$ cat src/rtl/vmicro16_branch_ctrl_pkg.sv
// vmicro16_branch_ctrl_pkg: branch condition codes, flag bit positions and resolver states
package vmicro16_branch_ctrl_pkg;
    localparam logic [7:0] BR_U  = 8'h00;
    localparam logic [7:0] BR_E  = 8'h01;
    localparam logic [7:0] BR_NE = 8'h02;
    localparam logic [7:0] BR_G  = 8'h03;
    localparam logic [7:0] BR_L  = 8'h04;
    localparam int FLAG_N = 3;
    localparam int FLAG_Z = 2;
    localparam int FLAG_C = 1;
    localparam int FLAG_V = 0;
    typedef enum logic [1:0] {ST_IDLE, ST_RESOLVE, ST_FLUSH} state_e;
endpackage

$ cat src/rtl/vmicro16_branch_cond.sv
// vmicro16_branch_cond: combinational {N,Z,C,V} x condition code -> taken
module vmicro16_branch_cond
    import vmicro16_branch_ctrl_pkg::*;
(
    input  logic [3:0] flags,
    input  logic [7:0] cond,
    output logic       taken
);
    logic z, lt, unused_c;
    assign unused_c = flags[FLAG_C];
    always_comb begin
        z     = flags[FLAG_Z];
        lt    = flags[FLAG_N] ^ flags[FLAG_V];
        taken = (cond == BR_U)  ? 1'b1 :
                (cond == BR_E)  ? z :
                (cond == BR_NE) ? !z :
                (cond == BR_L)  ? lt :
                (cond == BR_G)  ? (!z && !lt) : 1'b0;
    end
endmodule

$ cat src/rtl/vmicro16_branch_ctrl.sv
// vmicro16_branch_ctrl: registered branch resolver with flags register, PC redirect and timed flush
module vmicro16_branch_ctrl
    import vmicro16_branch_ctrl_pkg::*;
#(
    parameter int DATA_WIDTH   = 16,
    parameter int FLUSH_CYCLES = 2,
    parameter bit FORWARD      = 1'b1
) (
    input  logic                  clk,
    input  logic                  reset,
    input  logic                  flags_we,
    input  logic [3:0]            flags_in,
    input  logic                  br_valid,
    output logic                  br_ready,
    input  logic [7:0]            br_cond,
    input  logic [DATA_WIDTH-1:0] br_target,
    input  logic [DATA_WIDTH-1:0] pc_in,
    output logic                  br_done,
    output logic                  taken,
    output logic                  pc_we,
    output logic [DATA_WIDTH-1:0] pc_next,
    output logic                  flush,
    output logic [3:0]            flags_q
);
    localparam logic [3:0] CNT_INIT = 4'(FLUSH_CYCLES - 1);
    state_e                state_q, state_d;
    logic [3:0]            cnt_q, cnt_d, flags_d, eff_flags;
    logic                  res_q, res_d, cond_ok;
    logic [DATA_WIDTH-1:0] pc_next_q, pc_next_d;

    assign eff_flags = (FORWARD && flags_we) ? flags_in : flags_q;

    vmicro16_branch_cond u_cond (
        .flags (eff_flags),
        .cond  (br_cond),
        .taken (cond_ok)
    );

    // RESOLVE is the first flush cycle, so FLUSH only covers the remaining FLUSH_CYCLES-1
    always_comb begin
        flags_d   = flags_we ? flags_in : flags_q;
        state_d   = state_q;
        cnt_d     = cnt_q;
        res_d     = res_q;
        pc_next_d = pc_next_q;
        case (state_q)
            ST_IDLE: if (br_valid) begin
                state_d   = ST_RESOLVE;
                res_d     = cond_ok;
                pc_next_d = cond_ok ? br_target : pc_in + DATA_WIDTH'(1);
            end
            ST_RESOLVE: begin
                cnt_d   = res_q ? CNT_INIT : 4'd0;
                state_d = (res_q && CNT_INIT != 4'd0) ? ST_FLUSH : ST_IDLE;
            end
            ST_FLUSH: begin
                cnt_d   = cnt_q - 4'd1;
                state_d = (cnt_q <= 4'd1) ? ST_IDLE : ST_FLUSH;
            end
            default: state_d = ST_IDLE;
        endcase
    end

    always_ff @(posedge clk or negedge reset) begin
        if (!reset) begin
            state_q   <= ST_IDLE;
            cnt_q     <= '0;
            res_q     <= 1'b0;
            pc_next_q <= '0;
            flags_q   <= '0;
        end else begin
            state_q   <= state_d;
            cnt_q     <= cnt_d;
            res_q     <= res_d;
            pc_next_q <= pc_next_d;
            flags_q   <= flags_d;
        end
    end

    assign br_ready = state_q == ST_IDLE;
    assign br_done  = state_q == ST_RESOLVE;
    assign taken    = br_done && res_q;
    assign pc_we    = taken;
    assign flush    = taken || state_q == ST_FLUSH;
    assign pc_next  = pc_next_q;
endmodule

$ cat config.mk
export PLATFORM = asap7
export DESIGN_NAME = vmicro16_branch_ctrl
export DESIGN_NICKNAME = d
export VERILOG_FILES = /design/src/rtl/vmicro16_branch_ctrl_pkg.sv /design/src/rtl/vmicro16_branch_cond.sv /design/src/rtl/vmicro16_branch_ctrl.sv
export SDC_FILE = /design/constraint.sdc
export NUM_CORES = 1
export LEC_CHECK = 0
export BUFFER_PORTS_ARGS = -buffer_cell BUFx4_ASAP7_75t_R
export CORE_UTILIZATION = 40
export CORNER = BC
export CTS_CLUSTER_SIZE = 8
export DETAILED_ROUTE_END_ITERATION = 8
export GPL_TIMING_DRIVEN = 0
export PLACE_DENSITY = 0.63
export SYNTH_ARGS = -nofsm -noshare
export SYNTH_HDL_FRONTEND = slang
export SYNTH_HIERARCHICAL = 1
export SYNTH_MINIMUM_KEEP_SIZE = 0
export SYNTH_SLANG_ARGS = --single-unit
$ cat constraint.sdc
# times in ps, capacitances in fF
create_clock -name clk -period 820 [get_ports clk]
set_input_delay 164 -clock clk [delete_from_list [all_inputs] [get_ports clk]]
set_output_delay 164 -clock clk [all_outputs]
set_load 2 [all_outputs]
==> results_dict.tcl, run 1 <==
set metrics [dict create \
    grt-ovfl-total 0 \
    die_y_um 10.1 \
    drtPass1Iterations 4 \
    worstSkewPairLatency_ps 38 \
    cts_setup_buffers 0 \
    critical_path.top_delay_family "compound AO/OA/AOI/OAI gates" \
    dpl.hpwl_um 462 \
    cp.required_ps 845 \
    min_period_over_period_pct 46.9 \
    rows 29 \
    start_util_pct 41.5 \
    yosysTopAreaCell "DFFASRHQNx1" \
    diodes 0 \
    drc 0 \
    syn_avg_cell_area_um2 0.135 \
    grt_pass1_wl_um 921 \
    wire_per_inst_um 1.59 \
    dpl.cell_count 349 \
    cts.reportedPaths.clkPinSlew_ps 35 \
    r2r-end "pc_next[11]$_DFFE_PN0P_" \
    status "finished, final reports clean" \
    final_util_pct 57.9 \
    synth-seq-cells 27 \
    wirelength_um 563 \
    netlist_area_um2 26.1 \
    gp_congestion 0.516 \
    path_cells "BUFx2 -> NOR2x1 -> AO21x1 -> XNOR2x2 -> OR3x2 -> AOI211x1 -> INVx1 -> BUFx2 -> NAND2x1 -> AO221x1 -> OA211x2" \
    cp.arrival_ps 409 \
    cts_max_level 1 \
    crit_buf_inv 3 \
    port-buffer-count 71 \
    worst_pin_slew_ps 59.6 \
    layout.cells.non_filler 353 \
    holdPathStages 1 \
    holdPathEnd "pc_next[0]$_DFFE_PN0P_" \
    critPathCaptureType "register" \
    critPathMaxStageDelay_ps 33 \
    path_max_fanout 10 \
    hold_viol 0 \
    vias_per_cell 5.92 \
    core_area_um2 63.0 \
    io_pins 73 \
    r2r_slack_ps 531 \
    yosys.area.top_type_share_pct 39.2 \
    r2r_cells 10 \
    min_path_type "register to register" \
    worst-setup-path-type "input pin to register" \
    numCtsBuffers 3 \
    yosys-top-cells-area "DFFASRHQNx1 (39%), INVx1 (5.5%), NAND2x1 (5.4%)" \
    dieArea_um2 102 \
    ys_warn_count 33 \
    grt_util_all_layers_pct 7.05 \
    num_vias 2090 \
    drt_iter0_markers 56 \
    cts-hold-fix-buffers 0 \
    hold-worst-slack_ps 41.2 \
    drv_slew 0 \
    grt_start_max_net_pins 28 \
    r2r-start "flags_q[3]$_DFF_PN0_" \
    clkSinkCount 27 \
    syn_to_final_growth_pct 39.7 \
    cp_slowest_cell "NAND2x1" \
    fmax_ghz 2.60 \
    grt_pass1_vias 2039 \
    fp.dieW_um 10.1 \
    nets 344 \
    leakage_uw 0.0198 \
    p_per_area_mw_per_mm2 7300 \
    ir_drop_uv 1190 \
    syn_inst 194 \
    drive_gt1_share_pct 42.0 \
    cts_resized 0 \
    relSlewSlack_pct 81.4 \
    postRouteAntennaNets 0 \
    period_minus_slack_ps 385 \
    start_kind "input pin" \
    cts_tree "done" \
    power_uw 267 \
    fin_tns_setup_ps 0 \
    fin_skew_ps 4.31 \
    ys_types 32 \
    cap_violations 0 \
    crit_path_frequent_cell "BUFx2" \
    rsz0062_at_grt "no" \
    yosysSeqAreaShare_pct 39.2 \
    worstHoldStart "pc_next[0]$_DFFE_PN0P_" \
    clockBufferDepth 2 \
    root_buffer "BUFx2" \
    setup_viol 0 \
]
cell usage after synthesis:
| library cell | instances |
|---|---|
| OR5x1 | 1 |
| NAND3x2 | 1 |
| OR3x2 | 1 |
| DFFASRHQNx1 | 27 |
| AO22x1 | 1 |
| OAI21x1 | 7 |
| AO32x1 | 3 |
| OA211x2 | 12 |
| AOI211x1 | 2 |
| AND5x1 | 3 |
| INVx1 | 33 |
| INVx3 | 1 |
| OR4x1 | 2 |
| NAND2x1 | 16 |
| AO221x1 | 1 |
| OR3x1 | 14 |
| AND4x2 | 5 |
| XOR2x2 | 3 |
| XNOR2x2 | 5 |
| BUFx2 | 7 |
| NAND3x1 | 2 |
| AOI21x1 | 4 |
| AND3x1 | 5 |
| OA21x2 | 5 |
| AND3x2 | 1 |
| NOR2x1 | 3 |
| AND2x2 | 5 |
| TIEHIx1 | 1 |
| XOR2x1 | 3 |
| BUFx6f | 3 |
| AO21x1 | 11 |
| AND4x1 | 6 |
final cells by class:
cell class	instances	area [um^2]
fill	388	26.5
tap	58	1.69
sequential	27	10.2
timing repair buffer	71	7.25
multi-input combinational	122	13.4
inverter	34	1.52
clock buffer	4	0.292
tie	27	1.18
buffer	10	0.948
sequential cells by signal (all words and copies together) (netlist names):
register / cells
flags_q: 4
cnt_q: 4
pc_next: 16
res_q: 1
state_q: 2
power by group:
group / internal, uW / leakage (uW) / total (uW) / switching [uW]
clock: 6.59 / 0.000174 / 21.8 / 15.2
sequential: 77.3 / 0.00317 / 89.9 / 12.6
combinational: 85.5 / 0.0165 / 155 / 69.4
total: 169 / 0.0198 / 267 / 97.1
kinds of logic after synthesis:
family	Yosys count	synth area share (%)
AND/OR/NAND/NOR	65	24.7
AO/OA/AOI/OAI	46	19.6
buffers and inverters	44	9.43
flip-flops	27	39.2
XOR/XNOR	11	6.92
other	1	0.167
worst reg2reg max path: stages (launching register included):
cell,delay [ps]
DFFASRHQNx1,50
NOR2x1,10
AO21x1,16
XNOR2x2,28
OR3x2,25
AOI211x1,28
INVx1,14
BUFx2,27
NAND2x1,34
AO221x1,24
OA211x2,19
stage by stage:
step / setup slack, ps / instance area, um^2
after floorplan: 423 / 27.3
after global placement: 396 / 36.2
after detailed placement: 396 / 36.2
after CTS: 436 / 36.5
after global routing: 425 / 36.5
final: 435 / 36.5
worst max-delay path by stage:
stage	to	startpoint	cells after the start	slack, ps
after global placement	pc_next[11]$_DFFE_PN0P_	flags_we	11	396
after CTS	pc_next[11]$_DFFE_PN0P_	flags_we	11	436
after global routing	pc_next[11]$_DFFE_PN0P_	flags_we	11	425
after floorplan	pc_next[11]$_DFFE_PN0P_	flags_we	11	423
final	pc_next[11]$_DFFE_PN0P_	flags_we	11	435
after detailed placement	pc_next[11]$_DFFE_PN0P_	flags_we	11	396
cell usage in the layout, fill, tap and decap left out:
cell type    instances
BUFx4               71
INVx1               33
DFFASRHQNx1         27
TIEHIx1             27
NAND2x1             16
OR3x1               14
OA211x2             12
BUFx2               11
AO21x1              11
OAI21x1              7
AND4x1               6
AND2x2               5
OA21x2               5
AND4x2               5
AND3x1               5
XNOR2x2              5
AOI21x1              4
BUFx6f               3
NOR2x1               3
XOR2x2               3
AND5x1               3
AO32x1               3
XOR2x1               3
NAND3x1              2
OR4x1                2
AOI211x1             2
NAND3x2              1
INVx3                1
AND3x2               1
AO221x1              1
AO22x1               1
OR3x2                1
OR5x1                1
layer usage:
layer / GRT usage, % / vias to the layer above / routed length, um
M1: - / 837 / -
M5: 2.45 / 0 / 24
M3: 13.4 / 136 / 260
M7: 0 / - / 0
M6: 0 / 0 / 0
M4: 3.04 / 35 / 69
M2: 15.8 / 1082 / 209
No activity file was read; power rests on OpenSTA's default activity.
==> run 2, diff against run 1 <==
--- a/config.mk
+++ b/config.mk
@@ -11,7 +11,7 @@
 export CTS_CLUSTER_SIZE = 8
 export DETAILED_ROUTE_END_ITERATION = 8
 export GPL_TIMING_DRIVEN = 0
-export PLACE_DENSITY = 0.63
+export PLACE_DENSITY = 0.65
 export SYNTH_ARGS = -nofsm -noshare
 export SYNTH_HDL_FRONTEND = slang
 export SYNTH_HIERARCHICAL = 1
==> constraint.sdc (replaced) <==
# times in ps, capacitances in fF
create_clock -name clk -period 310 [get_ports clk]
set_input_delay 62 -clock clk [delete_from_list [all_inputs] [get_ports clk]]
set_output_delay 62 -clock clk [all_outputs]
set_load 2 [all_outputs]
==> run 2 against run 1 <==
Sequential cell count unchanged. Clock skew down 0.49 ps. Cell count unchanged. Sequential share of layout area unchanged. Final area unchanged. Non-clock buffer count unchanged. Global-route usage about the same. Count of clock-buffer cells in the layout unchanged. Critical path depth down 1. Routed wire length down 0.53%. Worst setup slack worse by 410 ps. Largest power group unchanged. Largest cell class unchanged. First-iteration DRC count down 23%.
==> results_dict.tcl, run 2 (same netlist as run 1, synthesis figures left out) <==
set metrics [dict create \
    status "finished, final reports clean" \
    clockBufferDepth 2 \
    clkSinkCount 27 \
    worstSkewPairLatency_ps 38 \
    core_area_um2 63.0 \
    cts_tree "done" \
    dieArea_um2 102 \
    final_cell_mix "BUFx4 (71), INVx1 (33), DFFASRHQNx1 (27), TIEHIx1 (27), NAND2x1 (16)" \
    min_path_type "input pin to async pin" \
    cts.reportedPaths.clkPinSlew_ps 33 \
    io_pins 73 \
    final_common_cell "BUFx4" \
    cp.required_ps 336 \
    largest_reg_flops 16 \
    drtPass1Iterations 3 \
    critPathCaptureType "register" \
    grt_pass1_vias 2115 \
    port-buffer-count 71 \
    vias_per_cell 6.05 \
    wire_per_inst_um 1.59 \
    drc 0 \
    grt_util_all_layers_pct 7.09 \
    path_max_fanout 10 \
    r2r_cells 10 \
    hold_viol 0 \
    fin_ws_ps 24.9 \
    pre_cts_slack_ps -11.2 \
    worst_pin_slew_ps 55.5 \
    grt_start_max_net_pins 28 \
    gp_congestion 0.553 \
    start_kind "register" \
    p_per_area_mw_per_mm2 19300 \
    diodes 0 \
    cp.arrival_ps 311 \
    cts_setup_buffers 0 \
    drt_iter0_markers 43 \
    start_util_pct 41.5 \
    drv_slew 0 \
    postRouteAntennaNets 0 \
    wirelength_um 560 \
    rows 29 \
    fill_cells 359 \
    fp.dieW_um 10.1 \
    fmax_ghz 3.51 \
    num_vias 2137 \
    cap_violations 0 \
    worst-setup-path-type "register to register" \
    leakage_uw 0.0198 \
    syn_to_final_growth_pct 39.7 \
    grt-ovfl-total 0 \
    die_y_um 10.1 \
    ir_drop_uv 3170 \
    min_period_over_period_pct 92.0 \
    rsz0062_at_grt "no" \
    relSlewSlack_pct 82.6 \
    drive_gt1_share_pct 42.0 \
    fin_skew_ps 3.81 \
    cts-hold-fix-buffers 0 \
    setup_viol 0 \
    grt_pass1_wl_um 931 \
    fin_tns_setup_ps 0 \
    dpl.hpwl_um 460 \
    period_minus_slack_ps 285 \
    root_buffer "BUFx2" \
    numCtsBuffers 3 \
    cts_max_level 1 \
    cts_resized 0 \
    nets 344 \
]
==> run 2: cell counts in the layout (fill, tap and decap cells not counted) <==
Identical to the previous run, type by type.
==> run 2: cell type report <==
cell class	count	area, um^2	area share (%)
sequential	27	10.2	28.0
clock buffer	4	0.292	0.799
tie	27	1.18	3.24
buffer	10	0.948	2.60
inverter	34	1.52	4.16
timing repair buffer	71	7.25	19.9
multi-input combinational	122	13.4	36.7
tap	58	1.69	4.63
==> run 2: worst max-delay path, cell delays in order (launching register included) <==
cell and delay, ps:
DFFASRHQNx1 49, NOR2x1 10, AO21x1 16, XNOR2x2 28
OR3x2 25, AOI211x1 27, INVx1 13, BUFx2 26
NAND2x1 33, AO221x1 24, OA211x2 19
==> run 2: routing by layer <==
layer	vias up	track usage [%]	routed length, um
M3	132	13.6	250
M6	0	0	0
M5	0	3.21	37
M1	838	-	-
M4	37	2.84	61
M7	-	0	0
M2	1130	15.2	211
==> run 2: final timing paths <==
kind / start / to / slack [ps]
setup / recovery: flags_q[3]$_DFF_PN0_ / pc_next[11]$_DFFE_PN0P_ / 25
hold / removal: reset / state_q[1]$_DFFE_PN0P_ / 26
setup reg to reg: flags_q[3]$_DFF_PN0_ / pc_next[11]$_DFFE_PN0P_ / 25
hold reg to reg: pc_next[0]$_DFFE_PN0P_ / pc_next[0]$_DFFE_PN0P_ / 41
max in group asynchronous: reset / pc_next[9]$_DFFE_PN0P_ / 268
min in group clk: flags_in[1] / flags_q[1]$_DFF_PN0_ / 39
==> run 2: where the power goes <==
group | total (uW) | switching [uW] | internal [uW] | leakage, uW
logic | 410 | 184 | 226 | 0.0165
clock network | 56.2 | 38.8 | 17.4 | 0.000174
registers | 237 | 33.0 | 204 | 0.00317
==> run 2: through the flow <==
stage / total power [uW] / instance area, um^2 / instances / util (%) / hold slack, ps
finish: 704 / 36.5 / 353 / 57.9 / 25.8
global route: 732 / 36.5 / 353 / 57.9 / 24.5
CTS: 709 / 36.5 / 353 / 57.9 / 27.8
detailed placement: 655 / 36.2 / 349 / 57.5 / 40.0
global placement: 653 / 36.2 / 349 / 57.5 / 39.4
floorplan: 509 / 27.3 / 220 / - / 38.0
==> run 3, diff against run 2 <==
--- a/config.mk
+++ b/config.mk
@@ -6,6 +6,7 @@
 export NUM_CORES = 1
 export LEC_CHECK = 0
 export BUFFER_PORTS_ARGS = -buffer_cell BUFx4_ASAP7_75t_R
+export CORE_MARGIN = 3
 export CORE_UTILIZATION = 40
 export CORNER = BC
 export CTS_CLUSTER_SIZE = 8
==> run 3 against run 2 <==
Worst setup slack worse by 1.9 ps. Power rose by 0.38%. Global-route usage fell by 2.8 points. Clock skew increased by 0.082 ps. Largest power group unchanged. Utilization did not move.
==> results_dict.tcl, run 3 (same netlist as run 1, synthesis figures left out) <==
set metrics [dict create \
    io_pins 73 \
    period_minus_slack_ps 287 \
    core_area_um2 63.0 \
    grt_start_max_net_pins 28 \
    p_per_area_mw_per_mm2 19400 \
    drtPass1Iterations 4 \
    num_vias 2071 \
    cap_violations 0 \
    gp_congestion 0.534 \
    wl_m3_um 274 \
    path_max_fanout 10 \
    numCtsBuffers 3 \
    drive_gt1_share_pct 42.0 \
    vias_per_cell 5.87 \
    cts.reportedPaths.clkPinSlew_ps 34 \
    grt-ovfl-total 0 \
    setup_viol 0 \
    cp.required_ps 336 \
    p_comb_share_pct 58.2 \
    drt_iter0_markers 28 \
    grt_pass1_vias 2012 \
    cts-hold-fix-buffers 0 \
    worst_pin_slew_ps 59.5 \
    clkSinkCount 27 \
    hold_viol 0 \
    cts_resized 0 \
    diodes 0 \
    start_kind "register" \
    fin_ws_ps 23.0 \
    rsz0062_at_grt "no" \
    clockBufferDepth 2 \
    p_int_uw 448 \
    fp.dieW_um 14.1 \
    root_buffer "BUFx2" \
    syn_to_final_growth_pct 39.7 \
    wl_m2_um 235 \
    cts_tree "done" \
    wirelength_um 700 \
    postRouteAntennaNets 0 \
    final_util_pct 57.9 \
    wl_m4_um 120 \
    worst-setup-path-type "register to register" \
    critPathCaptureType "register" \
    rows 29 \
    clkPwrFrac_pct 8.2 \
    largest_reg_flops 16 \
    swShare_pct 36.6 \
    drc 0 \
    die_y_um 14.1 \
    wire_per_inst_um 1.98 \
    final_common_cell "BUFx4" \
    fill_cells 406 \
    power_frac_seq_pct 33.6 \
    cts_setup_buffers 0 \
    ir_drop_uv 3660 \
    status "finished, final reports clean" \
    min_period_over_period_pct 92.6 \
    worstSkewPairLatency_ps 39 \
    fin_skew_ps 3.90 \
    dpl.hpwl_um 606 \
    grt_util_all_layers_pct 4.27 \
    fmax_ghz 3.48 \
    relSlewSlack_pct 81.4 \
    drv_slew 0 \
    port-buffer-count 71 \
    min_path_type "input pin to async pin" \
    regArea_um2 10.2 \
    grt_pass1_wl_um 1050 \
    multi_input_area_um2 13.4 \
    leakage_uw 0.0198 \
    cp.arrival_ps 313 \
    nets 344 \
    dieArea_um2 198 \
    p_sw_uw 259 \
    cts_max_level 1 \
    final_cell_mix "BUFx4 (71), INVx1 (33), DFFASRHQNx1 (27), TIEHIx1 (27), NAND2x1 (16)" \
    start_util_pct 41.5 \
    pre_cts_slack_ps -10.7 \
]
-- run 3: area by class of cell --
cell class / instances / area share (%)
well taps: 58 / 4.63
flip-flops and latches: 27 / 28.0
plain buffers: 10 / 2.60
multi-input cells: 122 / 36.7
repair buffers: 71 / 19.9
clock buffers: 4 / 0.799
inverters: 34 / 4.16
tie cells: 27 / 3.24
-- run 3: worst paths after layout --
check	startpoint	end	slack (ps)	cells after the start
worst min-delay path	reset	state_q[1]$_DFFE_PN0P_	26	1
worst max-delay path	flags_q[0]$_DFF_PN0_	pc_next[11]$_DFFE_PN0P_	23	10
worst min register to register	pc_next[0]$_DFFE_PN0P_	pc_next[0]$_DFFE_PN0P_	41	1
min in group clk	flags_in[1]	flags_q[1]$_DFF_PN0_	37	2
worst max register to register	flags_q[0]$_DFF_PN0_	pc_next[11]$_DFFE_PN0P_	23	10
max in group asynchronous	reset	pc_next[8]$_DFFE_PN0P_	268	1
-- run 3: through the flow --
stage | area [um^2] | power, uW | cells | hold slack [ps] | setup TNS (ps)
6_report | 36.5 | 707 | 353 | 26.2 | 0
4_1_cts | 36.5 | 716 | 353 | 27.4 | 0
3_5_place_dp | 36.2 | 661 | 349 | 40.8 | -17.1
3_3_place_gp | 36.2 | 659 | 349 | 39.4 | -15.5
5_1_grt | 36.5 | 739 | 353 | 24.0 | 0
2_1_floorplan | 27.3 | 509 | 220 | 38.0 | 0
-- run 3: metal layers --
layer	track usage, %	vias up
M2	8.04	1062
M5	2.77	2
M1	-	837
M4	3.49	55
M3	7.04	115
M6	0	0
M7	0	-
-- run 3: worst max-delay path, stage by stage (launching register included) --
cell	delay (ps)
DFFASRHQNx1	50
NOR2x1	10
AO21x1	16
XNOR2x2	28
OR3x2	25
AOI211x1	28
INVx1	13
BUFx2	27
NAND2x1	33
AO221x1	23
OA211x2	19
-- run 3: power groups by stage --
stage / clock network, uW / registers (uW) / logic, uW
after global routing: 62.2 / 241 / 436
after detailed placement: 0 / 242 / 419
after floorplan: 0 / 239 / 270
final: 57.9 / 237 / 412
after CTS: 58.8 / 238 / 420
after global placement: 0 / 241 / 418
